`src/rtl/hazard_ctrl_if.sv`:
```
// ---------------------------------------------------------------------------
// hazard_ctrl_if
//   Bundle between the pipeline datapath and the hazard control unit.
//   Decode / id-ex / ex-mem status flows into the control unit. Register
//   write-enables and flushes flow back out to the pipeline registers.
//
//   modport slave  : the hazard control unit (consumes status, drives controls)
//   modport master : the pipeline datapath   (drives status, consumes controls)
//
//   Status  : id_SrcReg1, id_SrcReg2, id_uses_src2, id_branch_taken,
//             ex_Data_Mem_en, ex_Data_Mem_wr, ex_WriteReg, ex_DstReg,
//             mem_access
//   Control : pc_en, ifid_en, ifid_flush, idex_en, idex_flush,
//             exmem_en, memwb_en, stall
//   Optional (HAZ_PERF_CNT_EN defined): stall_cycles, flush_count
// ---------------------------------------------------------------------------
interface hazard_ctrl_if;
  logic [3:0]  id_SrcReg1;
  logic [3:0]  id_SrcReg2;
  logic        id_uses_src2;
  logic        id_branch_taken;
  logic        ex_Data_Mem_en;
  logic        ex_Data_Mem_wr;
  logic        ex_WriteReg;
  logic [3:0]  ex_DstReg;
  logic        mem_access;

  logic        pc_en;
  logic        ifid_en;
  logic        ifid_flush;
  logic        idex_en;
  logic        idex_flush;
  logic        exmem_en;
  logic        memwb_en;
  logic        stall;
`ifdef HAZ_PERF_CNT_EN
  logic [15:0] stall_cycles;
  logic [15:0] flush_count;
`endif

  modport slave (
    input  id_SrcReg1, id_SrcReg2, id_uses_src2, id_branch_taken,
           ex_Data_Mem_en, ex_Data_Mem_wr, ex_WriteReg, ex_DstReg, mem_access,
    output pc_en, ifid_en, ifid_flush, idex_en, idex_flush,
           exmem_en, memwb_en, stall
`ifdef HAZ_PERF_CNT_EN
  , output stall_cycles, flush_count
`endif
  );

  modport master (
    output id_SrcReg1, id_SrcReg2, id_uses_src2, id_branch_taken,
           ex_Data_Mem_en, ex_Data_Mem_wr, ex_WriteReg, ex_DstReg, mem_access,
    input  pc_en, ifid_en, ifid_flush, idex_en, idex_flush,
           exmem_en, memwb_en, stall
`ifdef HAZ_PERF_CNT_EN
  , input  stall_cycles, flush_count
`endif
  );
endinterface : hazard_ctrl_if

```
`src/rtl/hazard_ctrl.sv`:
```
// ---------------------------------------------------------------------------
// hazard_ctrl
//   Pipeline control unit. Drives the write-enables and flushes of the
//   pc, if/id, id/ex, ex/mem and mem/wb registers.
//     - load-use hazard : hold pc and if/id, bubble id/ex for one cycle
//     - taken branch    : squash if/id
//     - data-memory access taking MEM_LAT cycles: freeze the whole pipeline
//       for MEM_LAT-1 cycles, advancing on the MEM_LAT-th
//   Priority: memory freeze > load-use > taken branch.
//
//   Ports
//     clk  : clock
//     rst  : synchronous active-high reset
//     bus  : hazard_ctrl_if.slave (status in, pipeline controls out)
//
//   Parameters
//     MEM_LAT : cycles a data-memory access occupies MEM (1..15);
//               1 disables the memory freeze entirely
//     LW_OP   : load-word opcode, kept for debug comparison only
//
//   Optional build macro HAZ_PERF_CNT_EN adds saturating 16-bit
//   performance counters bus.stall_cycles and bus.flush_count.
// ---------------------------------------------------------------------------
module hazard_ctrl #(
  parameter int         MEM_LAT = 4,
  parameter logic [3:0] LW_OP   = 4'b1000
) (
  input  logic          clk,
  input  logic          rst,
  hazard_ctrl_if.slave  bus
);

  typedef enum logic {
    IDLE     = 1'b0,
    MEM_WAIT = 1'b1
  } state_t;

  // The access cycle itself is the first stall cycle, so the counter covers
  // the remaining MEM_LAT-2 stall cycles before the release cycle.
  localparam bit         MEM_STALL_ON = (MEM_LAT > 1);
  localparam logic [3:0] CNT_INIT     = 4'((MEM_LAT > 1) ? (MEM_LAT - 2) : 0);

  if ((MEM_LAT < 1) || (MEM_LAT > 15)) begin : g_bad_mem_lat
    $error("hazard_ctrl: MEM_LAT must be within 1..15");
  end
  if (LW_OP == 4'b0000) begin : g_bad_lw_op
    $error("hazard_ctrl: LW_OP must be a non-zero opcode");
  end

  state_t     r_state;
  state_t     w_state_nxt;
  logic [3:0] r_cnt;
  logic [3:0] w_cnt_nxt;
  logic       w_freeze;
  logic       w_load_use;

  logic       w_pc_en;
  logic       w_ifid_en;
  logic       w_ifid_flush;
  logic       w_idex_en;
  logic       w_idex_flush;
  logic       w_exmem_en;
  logic       w_memwb_en;
  logic       w_stall;

  // Load in EX whose destination is read by the instruction in decode.
  // R0 is hardwired, so a load to R0 never creates a dependency.
  assign w_load_use = bus.ex_Data_Mem_en & ~bus.ex_Data_Mem_wr &
                      bus.ex_WriteReg & (bus.ex_DstReg != 4'd0) &
                      ((bus.ex_DstReg == bus.id_SrcReg1) |
                       (bus.id_uses_src2 & (bus.ex_DstReg == bus.id_SrcReg2)));

  // NOTE: sequential state uses non-blocking assignments so every register
  // samples the pre-edge values regardless of statement order.
  always_ff @(posedge clk) begin
    if (rst) begin
      r_state <= IDLE;
      r_cnt   <= 4'd0;
    end else begin
      r_state <= w_state_nxt;
      r_cnt   <= w_cnt_nxt;
    end
  end

  // NOTE: every signal written in a combinational block gets a default
  // first; a path that leaves one unassigned would infer a latch.
  always_comb begin
    w_state_nxt = r_state;
    w_cnt_nxt   = r_cnt;
    w_freeze    = 1'b0;
    unique case (r_state)
      IDLE: begin
        if (MEM_STALL_ON && bus.mem_access) begin
          w_freeze    = 1'b1;
          w_cnt_nxt   = CNT_INIT;
          w_state_nxt = MEM_WAIT;
        end
      end
      MEM_WAIT: begin
        if (r_cnt != 4'd0) begin
          w_freeze  = 1'b1;
          w_cnt_nxt = r_cnt - 4'd1;
        end else begin
          // Release cycle: the access still sitting in ex/mem must not be
          // seen as a new one, so mem_access is not examined here.
          w_state_nxt = IDLE;
        end
      end
      default: w_state_nxt = IDLE;
    endcase
  end

  always_comb begin
    w_pc_en      = 1'b1;
    w_ifid_en    = 1'b1;
    w_ifid_flush = 1'b0;
    w_idex_en    = 1'b1;
    w_idex_flush = 1'b0;
    w_exmem_en   = 1'b1;
    w_memwb_en   = 1'b1;
    w_stall      = 1'b0;
    if (rst) begin
      w_pc_en    = 1'b0;
      w_ifid_en  = 1'b0;
      w_idex_en  = 1'b0;
      w_exmem_en = 1'b0;
      w_memwb_en = 1'b0;
    end else if (w_freeze) begin
      // Whole pipeline frozen; flushes stay low so nothing is lost.
      w_pc_en    = 1'b0;
      w_ifid_en  = 1'b0;
      w_idex_en  = 1'b0;
      w_exmem_en = 1'b0;
      w_memwb_en = 1'b0;
      w_stall    = 1'b1;
    end else if (w_load_use) begin
      // Hold fetch/decode and bubble id/ex. A concurrent taken branch is
      // not flushed; decode re-resolves it on the replayed cycle.
      w_pc_en      = 1'b0;
      w_ifid_en    = 1'b0;
      w_idex_flush = 1'b1;
      w_stall      = 1'b1;
    end else if (bus.id_branch_taken) begin
      w_ifid_flush = 1'b1;
    end
  end

  assign bus.pc_en      = w_pc_en;
  assign bus.ifid_en    = w_ifid_en;
  assign bus.ifid_flush = w_ifid_flush;
  assign bus.idex_en    = w_idex_en;
  assign bus.idex_flush = w_idex_flush;
  assign bus.exmem_en   = w_exmem_en;
  assign bus.memwb_en   = w_memwb_en;
  assign bus.stall      = w_stall;

`ifdef HAZ_PERF_CNT_EN
  logic [15:0] r_stall_cycles;
  logic [15:0] r_flush_count;

  always_ff @(posedge clk) begin
    if (rst) begin
      r_stall_cycles <= 16'd0;
      r_flush_count  <= 16'd0;
    end else begin
      if (w_stall && (r_stall_cycles != 16'hFFFF)) begin
        r_stall_cycles <= r_stall_cycles + 16'd1;
      end
      if ((w_ifid_flush || w_idex_flush) && (r_flush_count != 16'hFFFF)) begin
        r_flush_count <= r_flush_count + 16'd1;
      end
    end
  end

  assign bus.stall_cycles = r_stall_cycles;
  assign bus.flush_count  = r_flush_count;
`endif

endmodule : hazard_ctrl

```
`src/flat_wrapper.sv`:
```
// flat-port wrapper written by rule: the top's interface ports become plain ports
module hazard_ctrl_flat 
#(
  parameter int         MEM_LAT = 4,
  parameter logic [3:0] LW_OP   = 4'b1000
)
  (clk, rst, bus_id_SrcReg1, bus_id_SrcReg2, bus_id_uses_src2, bus_id_branch_taken, bus_ex_Data_Mem_en, bus_ex_Data_Mem_wr, bus_ex_WriteReg, bus_ex_DstReg, bus_mem_access, bus_pc_en, bus_ifid_en, bus_ifid_flush, bus_idex_en, bus_idex_flush, bus_exmem_en, bus_memwb_en, bus_stall);
  hazard_ctrl_if bus_i ();
  input  logic clk;
  input  logic rst;
  input wire logic [$bits(bus_i.id_SrcReg1)-1:0] bus_id_SrcReg1;
  input wire logic [$bits(bus_i.id_SrcReg2)-1:0] bus_id_SrcReg2;
  input wire logic [$bits(bus_i.id_uses_src2)-1:0] bus_id_uses_src2;
  input wire logic [$bits(bus_i.id_branch_taken)-1:0] bus_id_branch_taken;
  input wire logic [$bits(bus_i.ex_Data_Mem_en)-1:0] bus_ex_Data_Mem_en;
  input wire logic [$bits(bus_i.ex_Data_Mem_wr)-1:0] bus_ex_Data_Mem_wr;
  input wire logic [$bits(bus_i.ex_WriteReg)-1:0] bus_ex_WriteReg;
  input wire logic [$bits(bus_i.ex_DstReg)-1:0] bus_ex_DstReg;
  input wire logic [$bits(bus_i.mem_access)-1:0] bus_mem_access;
  output wire logic [$bits(bus_i.pc_en)-1:0] bus_pc_en;
  output wire logic [$bits(bus_i.ifid_en)-1:0] bus_ifid_en;
  output wire logic [$bits(bus_i.ifid_flush)-1:0] bus_ifid_flush;
  output wire logic [$bits(bus_i.idex_en)-1:0] bus_idex_en;
  output wire logic [$bits(bus_i.idex_flush)-1:0] bus_idex_flush;
  output wire logic [$bits(bus_i.exmem_en)-1:0] bus_exmem_en;
  output wire logic [$bits(bus_i.memwb_en)-1:0] bus_memwb_en;
  output wire logic [$bits(bus_i.stall)-1:0] bus_stall;
  assign bus_i.id_SrcReg1 = bus_id_SrcReg1;
  assign bus_i.id_SrcReg2 = bus_id_SrcReg2;
  assign bus_i.id_uses_src2 = bus_id_uses_src2;
  assign bus_i.id_branch_taken = bus_id_branch_taken;
  assign bus_i.ex_Data_Mem_en = bus_ex_Data_Mem_en;
  assign bus_i.ex_Data_Mem_wr = bus_ex_Data_Mem_wr;
  assign bus_i.ex_WriteReg = bus_ex_WriteReg;
  assign bus_i.ex_DstReg = bus_ex_DstReg;
  assign bus_i.mem_access = bus_mem_access;
  assign bus_pc_en = bus_i.pc_en;
  assign bus_ifid_en = bus_i.ifid_en;
  assign bus_ifid_flush = bus_i.ifid_flush;
  assign bus_idex_en = bus_i.idex_en;
  assign bus_idex_flush = bus_i.idex_flush;
  assign bus_exmem_en = bus_i.exmem_en;
  assign bus_memwb_en = bus_i.memwb_en;
  assign bus_stall = bus_i.stall;
  hazard_ctrl #(.MEM_LAT(MEM_LAT), .LW_OP(LW_OP)) u_core (.clk(clk), .rst(rst), .bus(bus_i));
endmodule
```
`config.mk`:
```
export PLATFORM = ihp-sg13g2
export DESIGN_NAME = hazard_ctrl_flat
export DESIGN_NICKNAME = d
export VERILOG_FILES = /design/src/rtl/hazard_ctrl_if.sv /design/src/rtl/hazard_ctrl.sv /design/src/flat_wrapper.sv
export SDC_FILE = /design/constraint.sdc
export NUM_CORES = 1
export LEC_CHECK = 0
export BUFFER_PORTS_ARGS = -buffer_cell sg13g2_buf_2
export CAP_MARGIN = 20
export CORE_AREA = 18 18 81 84
export DETAILED_ROUTE_END_ITERATION = 8
export DIE_AREA = 0 0 99 102
export GPL_TIMING_DRIVEN = 1
export PLACE_DENSITY = 0.52
export RECOVER_POWER = 50
export SLEW_MARGIN = 15
export SYNTH_ARGS = -nofsm -noshare
export SYNTH_HDL_FRONTEND = slang
export SYNTH_SLANG_ARGS = --single-unit
```
`constraint.sdc`:
```
create_clock -name clk -period 1.84 [get_ports clk]
set_clock_uncertainty 0.1 [all_clocks]
set_input_delay 0.368 -clock clk [delete_from_list [all_inputs] [get_ports clk]]
set_output_delay 0.368 -clock clk [all_outputs]
set_load 0.05 [all_outputs]
```
==> impl_metrics.tcl, run 1 <==
set metrics [dict create \
    outcome "complete, no violations" \
    port_buffers 27 \
    yosys-top-cells-area "dfrbpq_1 31%, xor2_1 15%, nor4_2 8.2%" \
    synthDistinctLibCells 23 \
    cp-end-kind "primary output" \
    cp_data_required_time_ns 1.37 \
    cts_post_setup_buffers_inserted 0 \
    cts_hold_buf 0 \
    synth.avg_cell_area_um2 14.72 \
    synth_comb_area_leader "simple AND/OR/NAND/NOR gates" \
    dieArea_mm2 0.01010 \
    synth-simple-area-share_pct 35.62 \
    maxCapViolCount 0 \
    crit_fanout 3 \
    arrival_ns 1.22 \
    max-vdd-ir-drop_v 0.003367 \
    totalPowerFinal_mw 0.3029 \
    finalInstanceArea_mm2 0.001069 \
    synth_most_common_cell "xor2_1" \
    io_pins 28 \
    cts_htree_levels 1 \
    antenna_found_initial 0 \
    clk_latency_ns 0.14 \
    syn_inst 54 \
    grt_start_max_net_pins 8 \
    die_w_um 99 \
    wl_metal4_um 5 \
    track_usage_pct 2.649 \
    cts_sinks 5 \
    drv_fanout 0 \
    clockBufferDepth 2 \
    finalMaxSlewViolations 0 \
    coreArea_mm2 0.004010 \
    crit_type "input port to primary output" \
    dr_total_vias 412 \
    cts.root.buffer_cell "buf_2" \
    setup_viol 0 \
    ys_seq_area_share_pct 30.82 \
    fmax_mhz 593.1 \
    min_period_ns 1.686 \
    fin_crit_sh_pct 91.64 \
    highest-signal-layer "Metal4" \
    crit_path_start_kind "input port" \
    synth-compound-area-share_pct 10.04 \
    place_area_mm2 0.001047 \
    drive_gt1_share_pct 39.53 \
    slew_headroom_pct 88.44 \
    gp_congestion 0.5889 \
    path_clk_slew_ns 0.04 \
    viasPerCell 4.791 \
    power_per_cell_area_mw_per_mm2 283.5 \
    drc 0 \
    insertedDiodeCount 0 \
    tritoncts "built" \
    tns_ns 0 \
    first_global_vias 424 \
    finalWirelength_um 1824 \
    hpwlAfterDp_um 1596 \
    route.antenna.remaining_nets 0 \
    ys.flop_type "dfrbpq_1" \
    syn_area_um2 794.7 \
    grt_pass1_wl_um 2757 \
    grt_overflow 0 \
    wl_per_cell_um 21.21 \
    routedLengthmetal2_um 1002 \
    synth_top_cell_by_area "dfrbpq_1" \
    dr.pass1.iters 3 \
    hold_violations 0 \
    synth_top_area_share_pct 30.82 \
    yosys-top-cells-count "8 x xor2_1, 5 x dfrbpq_1, 4 x a21oi_1, 4 x nor2_1" \
    fillers 290 \
    layout.nets 107 \
    ys_ff_latch 5 \
    synthMuxAreaShare_pct 2.283 \
    synthXorXnorAreaFrac_pct 14.61 \
    dr_wl_metal3_um 815 \
    yosys_warnings 1 \
    fp.dieH_um 102 \
    nWellTaps 0 \
    worst_pin_slew_ns 0.2899 \
    p_leak_nw 186.6 \
    row_count 17 \
    cts_resized 0 \
    holdWs_ns 0.2084 \
    rsz0062_at_grt "false" \
    area_delta_synth_final_pct 34.47 \
    cts_inserted_buffers 3 \
    min-delay-path-class "register to register" \
    start_util_pct 19.82 \
    drtIter0Drc 22 \
]
[metrics by stage]
step / instances / setup slack, ns / util, %
final: 86 / 0.1538 / 26.65
after global routing: 86 / 0.04551 / 26.65
after CTS: 86 / 0.1879 / 26.92
after detailed placement: 82 / 0.2311 / 26.11
after global placement: 82 / 0.2443 / 26.11
after floorplan: 58 / 0.03390 / -
[metal layers]
metal | vias to the layer above | GRT usage [%]
Metal4 | 0 | 0
Metal5 | - | 0
Metal1 | 247 | -
Metal3 | 2 | 4.534
Metal2 | 163 | 6.206
[worst max-delay path: stages]
cell and delay [ns]:
buf_2 0.08, xor2_1 0.11, nor4_1 0.26, a22oi_1 0.15
and2_1 0.11, buf_2 0.14
[final cells by class]
cell class,instances,area [um2],area share [%]
Multi-Input combinational cell,43,486.3,45.50
Clock buffer,3,27.22,2.547
Inverter,2,23.59,2.207
Sequential cell,5,244.9,22.92
Tie cell,5,36.29,3.396
Timing Repair Buffer,27,244.9,22.92
Clock inverter,1,5.443,0.5093
[path summary, 6_finish.rpt]
check / from / end / slack [ns] / cells past startpoint
max: bus_ex_DstReg[2] / bus_pc_en / 0.15 / 6
min: u_core.r_cnt[3] / u_core.r_cnt[3] / 0.21 / 2
max reg2reg: u_core.r_state / u_core.r_cnt[0] / 0.77 / 4
min reg2reg: u_core.r_cnt[3] / u_core.r_cnt[3] / 0.21 / 2
[state kept, by name, summed over array words and instances (netlist names)]
register	cells
u_core.r_cnt	4
u_core.r_state	1
[power breakdown]
| part | total (mW) | internal (mW) | switching, mW |
|---|---|---|---|
| logic | 0.0841 | 0.0367 | 0.0474 |
| registers | 0.158 | 0.153 | 0.00462 |
| clock network | 0.0613 | 0.0336 | 0.0275 |
[kinds of logic (layout without fill, tap and decap cells)]
logic type | count (synthesis) | count (layout)
flip-flops | 5 | 5
AO/OA/AOI/OAI | 8 | 8
other | 1 | 5
XOR/XNOR | 8 | 8
AND/OR/NAND/NOR | 26 | 26
buffers and inverters | 5 | 33
multiplexers | 1 | 1
[layout by cell type, fill, tap and decap left out, drive strengths merged]
cell,Yosys,layout
inv,2,3
a22oi,2,2
nor3,3,3
nor2b,3,3
o21ai,1,1
a21o,1,1
xor2,8,8
tiehi,1,5
nand3b,2,2
dfrbpq,5,5
nor2,5,5
nor4,4,4
nand3,2,2
buf,3,30
nand2b,3,3
a21oi,4,4
mux2,1,1
and2,1,1
nand2,1,1
and3,2,2
Power figures use the tool's default switching activity.
==> run 2, diff against run 1 <==
--- a/config.mk
+++ b/config.mk
@@ -11,7 +11,7 @@
 export DETAILED_ROUTE_END_ITERATION = 8
 export DIE_AREA = 0 0 99 102
 export GPL_TIMING_DRIVEN = 1
-export PLACE_DENSITY = 0.52
+export PLACE_DENSITY = 0.54
 export RECOVER_POWER = 50
 export SLEW_MARGIN = 15
 export SYNTH_ARGS = -nofsm -noshare
==> constraint.sdc (replaced) <==
create_clock -name clk -period 1.4 [get_ports clk]
set_clock_uncertainty 0.1 [all_clocks]
set_input_delay 0.28 -clock clk [delete_from_list [all_inputs] [get_ports clk]]
set_output_delay 0.28 -clock clk [all_outputs]
set_load 0.05 [all_outputs]
==> impl_metrics.tcl, run 2 (synthesis results as in run 1) <==
set metrics [dict create \
    largest_reg_flops 4 \
    outcome "complete, no violations" \
    grt_pass1_wl_um 3103 \
    row_count 17 \
    final_core_util_pct 33.85 \
    grt_start_max_net_pins 8 \
    cts_htree_levels 1 \
    rsz0062_at_grt "true" \
    cts_inserted_buffers 3 \
    rrSetupSlack_ns 0.39 \
    crit_path_start_kind "input port" \
    final_cells 91 \
    drv_fanout 0 \
    worstHoldStart "u_core.r_cnt[3]" \
    reg2reg_to "u_core.r_cnt[0]" \
    nWellTaps 0 \
    p_leak_nw 176.6 \
    min_to "u_core.r_cnt[3]" \
    start_util_pct 19.82 \
    dieArea_mm2 0.01010 \
    grt_overflow 0 \
    wl_per_cell_um 22.97 \
    maxCapViolCount 0 \
    finalWirelength_um 2090 \
    routedLengthmetal2_um 1086 \
    cp_data_required_time_ns 1.02 \
    largest-register "u_core.r_cnt" \
    hpwlAfterDp_um 1645 \
    clockBufferDepth 2 \
    cts.root.buffer_cell "buf_2" \
    die_w_um 99 \
    min_period_ns 1.386 \
    wl_metal4_um 18 \
    finalMaxSlewViolations 0 \
    arrival_ns 1.01 \
    critPathLaunch "bus_ex_DstReg[3]" \
    fillers 273 \
    viasPerCell 5.066 \
    max-vdd-ir-drop_v 0.001430 \
    path_clk_slew_ns 0.04 \
    layout.nets 112 \
    cp-end-kind "primary output" \
    coreArea_mm2 0.004010 \
    antenna_found_initial 0 \
    cts_sinks 5 \
    hold_violations 0 \
    worst_pin_slew_ns 0.1774 \
    tritoncts "built" \
    path_cells "buf_2 -> xor2_1 -> nor3_1 -> a21o_1 -> and3_1 -> buf_8" \
    place_area_mm2 0.001083 \
    min-delay-path-class "register to register" \
    crit_fanout 3 \
    track_usage_pct 2.899 \
    cts_hold_buf 0 \
    area_delta_synth_final_pct 70.78 \
    drc 0 \
    gp_congestion 0.5695 \
    drtIter0Drc 34 \
    io_pins 28 \
    rr_worst_depth 5 \
    reg_top3 "u_core.r_cnt x4, u_core.r_state x1" \
    first_global_vias 516 \
    dr_total_vias 461 \
    r2r-start "u_core.r_cnt[0]" \
    dp.cells 86 \
    worstHoldPathCells 2 \
    critPathTopFamily "simple AND/OR/NAND/NOR gates" \
    clk_latency_ns 0.14 \
    setup_viol 0 \
    slew_headroom_pct 92.92 \
    port_buffers 27 \
    crit_buf_inv 2 \
    final_cell_mix "20 x buf_2, 9 x buf_8, 8 x xor2_1, 5 x tiehi" \
    fp.dieH_um 102 \
    route.antenna.remaining_nets 0 \
    power_per_cell_area_mw_per_mm2 326.6 \
    finalInstanceArea_mm2 0.001357 \
    drive_gt1_share_pct 50.55 \
    highest-signal-layer "Metal4" \
    fmax_mhz 721.3 \
    fin_crit_sh_pct 99.03 \
    insertedDiodeCount 0 \
    critPathMaxStageDelay_ns 0.16 \
    mostFrequentLayoutCell "buf_2" \
    crit_type "input port to primary output" \
    dr.pass1.iters 2 \
    slowest_stage "nor3_1" \
    dr_wl_metal3_um 985 \
]
-- run 2: cell types whose count changed in the layout (fill, tap and decap cells not counted), moves of 2 or more --
cell      change
buf_1         +3
buf_2        -10
buf_8         +9
nor4_1        -2
dfrbpq_2      +4
dfrbpq_1      -4
nor4_2        +2
buf_16        +2
-- run 2: layout make-up --
| class | count | area (um2) | share of cell area (%) |
|---|---|---|---|
| inverters | 2 | 23.59 | 1.738 |
| repair buffers | 32 | 493.5 | 36.36 |
| clock inverters | 1 | 5.443 | 0.4011 |
| clock buffers | 3 | 27.22 | 2.005 |
| flip-flops and latches | 5 | 252.2 | 18.58 |
| tie cells | 5 | 36.29 | 2.674 |
| multi-input cells | 43 | 518.9 | 38.24 |
-- run 2: worst max-delay path by stage --
stage	slack, ns	to	depth (start not counted)
3_5_place_dp	-0.03	bus_ifid_flush	6
4_1_cts	-0.03	bus_ifid_en	6
2_1_floorplan	-0.10	bus_pc_en	5
6_report	0.01	bus_idex_flush	6
3_3_place_gp	-0.02	bus_ifid_flush	6
5_1_grt	-0.05	bus_stall	7
-- run 2: worst min-delay path: cells and delay by family (launching register included) --
family / cells / cell delay, ns
simple gates: 2 / 0.08
flops: 1 / 0.20
-- run 2: per-stage QoR --
| stage | power, mW | hold WS (ns) | setup TNS [ns] | setup slack [ns] |
|---|---|---|---|---|
| 2_1_floorplan | 0.2888 | 0.1808 | -0.1402 | -0.1026 |
| 3_3_place_gp | 0.3265 | 0.2027 | -0.04429 | -0.01729 |
| 3_5_place_dp | 0.3273 | 0.2059 | -0.09854 | -0.03157 |
| 4_1_cts | 0.4105 | 0.2022 | -0.06040 | -0.02711 |
| 5_1_grt | 0.4686 | 0.2118 | -0.2663 | -0.05467 |
| 6_report | 0.4432 | 0.2022 | 0 | 0.01358 |
-- run 2: repair_timing --
item                                    in CTS  in global routing
endpoints found under the setup margin       4                  8
gates resized for setup                      3                 24
pin swaps                                    3                 10
setup buffers                                1                  0
-- run 2: power breakdown --
group / switching, mW / internal, mW / total [mW]
Sequential: 0.00625 / 0.203 / 0.209
Combinational: 0.0709 / 0.0838 / 0.155
Clock: 0.0347 / 0.0441 / 0.0790
Total: 0.112 / 0.331 / 0.443
-- run 2: metal layers --
metal / vias up / global-route usage, %
Metal5: - / 0
Metal4: 0 / 0.09403
Metal3: 4 / 5.054
Metal2: 197 / 6.582
Metal1: 260 / -
==> run 3, diff against run 2 <==
--- a/config.mk
+++ b/config.mk
@@ -5,6 +5,7 @@
 export SDC_FILE = /design/constraint.sdc
 export NUM_CORES = 1
 export LEC_CHECK = 0
+export ABC_AREA = 1
 export BUFFER_PORTS_ARGS = -buffer_cell sg13g2_buf_2
 export CAP_MARGIN = 20
 export CORE_AREA = 18 18 81 84
@@ -13,7 +14,6 @@
 export GPL_TIMING_DRIVEN = 1
 export PLACE_DENSITY = 0.54
 export RECOVER_POWER = 50
-export SLEW_MARGIN = 15
 export SYNTH_ARGS = -nofsm -noshare
 export SYNTH_HDL_FRONTEND = slang
 export SYNTH_SLANG_ARGS = --single-unit
==> constraint.sdc (replaced) <==
create_clock -name clk -period 1.4 [get_ports clk]
set_clock_uncertainty 0.1 [all_clocks]
set_input_delay 0.14 -clock clk [delete_from_list [all_inputs] [get_ports clk]]
set_output_delay 0.14 -clock clk [all_outputs]
set_load 0.05 [all_outputs]
==> impl_metrics.tcl, run 3 <==
set metrics [dict create \
    grt_pass1_wl_um 2865 \
    yosys-top-cells-count "11 x nand2_1, 8 x inv_1, 8 x nor2_1" \
    clk_latency_ns 0.14 \
    yosys_warnings 1 \
    cp-end-kind "primary output" \
    fmax_mhz 770.0 \
    crit_type "register to primary output" \
    syn_inst 68 \
    cpMostUsedCell "nand2_2" \
    totalPowerFinal_mw 0.4230 \
    grt_overflow 0 \
    antenna_found_initial 0 \
    ys_seq_area_share_pct 30.34 \
    first_global_vias 507 \
    setup_ws_ns 0.1012 \
    drc 0 \
    use_metal3_pct 5.240 \
    tritoncts "built" \
    power_per_cell_area_mw_per_mm2 370.1 \
    slew_headroom_pct 91.10 \
    largest_reg_flops 4 \
    grt_start_max_net_pins 5 \
    largest-register "u_core.r_cnt" \
    min-delay-path-class "input port to register" \
    cts_htree_levels 1 \
    coreArea_mm2 0.004010 \
    drive_gt1_share_pct 38.61 \
    nWellTaps 0 \
    finalWirelength_um 1827 \
    use_metal2_pct 5.407 \
    mostFrequentLayoutCell "buf_2" \
    fin_crit_sh_pct 92.77 \
    outcome "complete, no violations" \
    track_usage_pct 2.670 \
    synth_top_cell_by_area "dfrbpq_1" \
    drtIter0Drc 5 \
    start_util_pct 20.14 \
    row_count 17 \
    fillers 291 \
    cts_inserted_buffers 3 \
    yosys-top-cells-area "dfrbpq_1 30%, xor2_1 11%, nand2_1 9.9%" \
    area_delta_synth_final_pct 41.57 \
    crit_fanout 4 \
    arrival_ns 1.06 \
    critPathMaxStageDelay_ns 0.20 \
    crit_path_start_kind "register" \
    synth_top_area_share_pct 30.34 \
    post-place-ws_ns 0.2458 \
    synthDistinctLibCells 22 \
    maxCapViolCount 0 \
    fp.dieH_um 102 \
    min_period_ns 1.299 \
    slowest_stage "dfrbpq_1" \
    synth.avg_cell_area_um2 11.87 \
    worst_pin_slew_ns 0.2231 \
    ys.flop_type "dfrbpq_1" \
    holdWs_ns 0.02584 \
    syn_area_um2 807.4 \
    synth_most_common_cell "nand2_1" \
    gr-max-usage-layer "Metal2" \
    path_cells "inv_4 -> nand3b_1 -> nor2_2 -> nand2b_2 -> nand2_2 -> nand2_2 -> inv_2 -> nand2_2 -> nor2b_2 -> buf_8" \
    setup_viol 0 \
    final_cell_mix "26 x buf_2, 11 x nand2_1, 8 x inv_1, 8 x nor2_1, 6 x xor2_1" \
    p_leak_nw 182.4 \
    max-vdd-ir-drop_v 0.0007614 \
    use_metal4_pct 0 \
    finalMaxSlewViolations 0 \
    cts.root.buffer_cell "buf_2" \
    gp_congestion 0.5818 \
    hold_violations 0 \
    drv_fanout 0 \
    layout.nets 122 \
    reg_top3 "u_core.r_cnt x4, u_core.r_state x1" \
    wl_per_cell_um 18.09 \
    path_clk_slew_ns 0.04 \
    cp_data_required_time_ns 1.16 \
    port_buffers 27 \
    viasPerCell 4.574 \
    dieArea_mm2 0.01010 \
    dr_total_vias 462 \
    ys_ff_latch 5 \
    hpwlAfterDp_um 1590 \
    io_pins 28 \
    route.antenna.remaining_nets 0 \
    insertedDiodeCount 0 \
    die_w_um 99 \
    cts_sinks 5 \
    clockBufferDepth 2 \
    dr.pass1.iters 2 \
]
==> run 3: final cells by class <==
cell class,count,area [um2],share of cell area [%]
Inverter,11,74.39,6.508
Timing Repair Buffer,28,293.9,25.71
Clock buffer,3,27.22,2.381
Tie cell,5,36.29,3.175
Sequential cell,5,244.9,21.43
Clock inverter,1,5.443,0.4762
Multi-Input combinational cell,48,460.9,40.32
==> run 3: kinds of logic after synthesis <==
kind of cell	Yosys count	share of synthesized area (%)
buf+inv	14	11.69
simple gates	35	37.75
flops	5	30.34
other cells	1	0.8989
compound gates	6	6.742
xor+xnor	7	12.58
==> run 3: critical path: cells and delay by family, from the launching register on <==
kind | cells | cell delay (ns)
simple gates | 7 | 0.52
flops | 1 | 0.20
buf+inv | 3 | 0.20
==> run 3: what timing repair did <==
action | in CTS | in global routing
setup endpoints to repair | 0 | 3
resized for setup | 0 | 7
hold buffers | 0 | 0
setup buffers | 0 | 1
hold endpoints to repair | 0 | 0
==> run 3: where the power goes <==
group / internal [mW] / total [mW] / switching (mW)
logic: 0.0569 / 0.136 / 0.0786
registers: 0.203 / 0.207 / 0.00394
clock network: 0.0441 / 0.0806 / 0.0363
==> run 3: layer usage <==
metal   routed length [um]  part of all wire [%]
Metal2                 793                    43
Metal4                  19                   1.0
Metal3                1014                    56
Metal5                   0                     0
==> run 3: metrics by stage <==
step | std cells | area (um2) | util, % | TNS, ns
global route | 101 | 1143 | 28.51 | -0.003636
detailed placement | 96 | 1060 | 26.43 | 0
global placement | 96 | 1060 | 26.43 | 0
CTS | 100 | 1092 | 27.24 | 0
floorplan | 72 | 838.3 | - | 0
finish | 101 | 1143 | 28.51 | 0
==> run 3: path summary, 6_finish.rpt <==
check                  startpoint  cells past startpoint  slack [ns]         endpoint
setup / recovery  u_core.r_cnt[0]                     10        0.10   bus_ifid_flush
hold / removal                rst                      2        0.03  u_core.r_cnt[1]
setup reg to reg  u_core.r_cnt[0]                      7        0.47  u_core.r_cnt[0]
hold reg to reg   u_core.r_cnt[2]                      2        0.20  u_core.r_cnt[2]
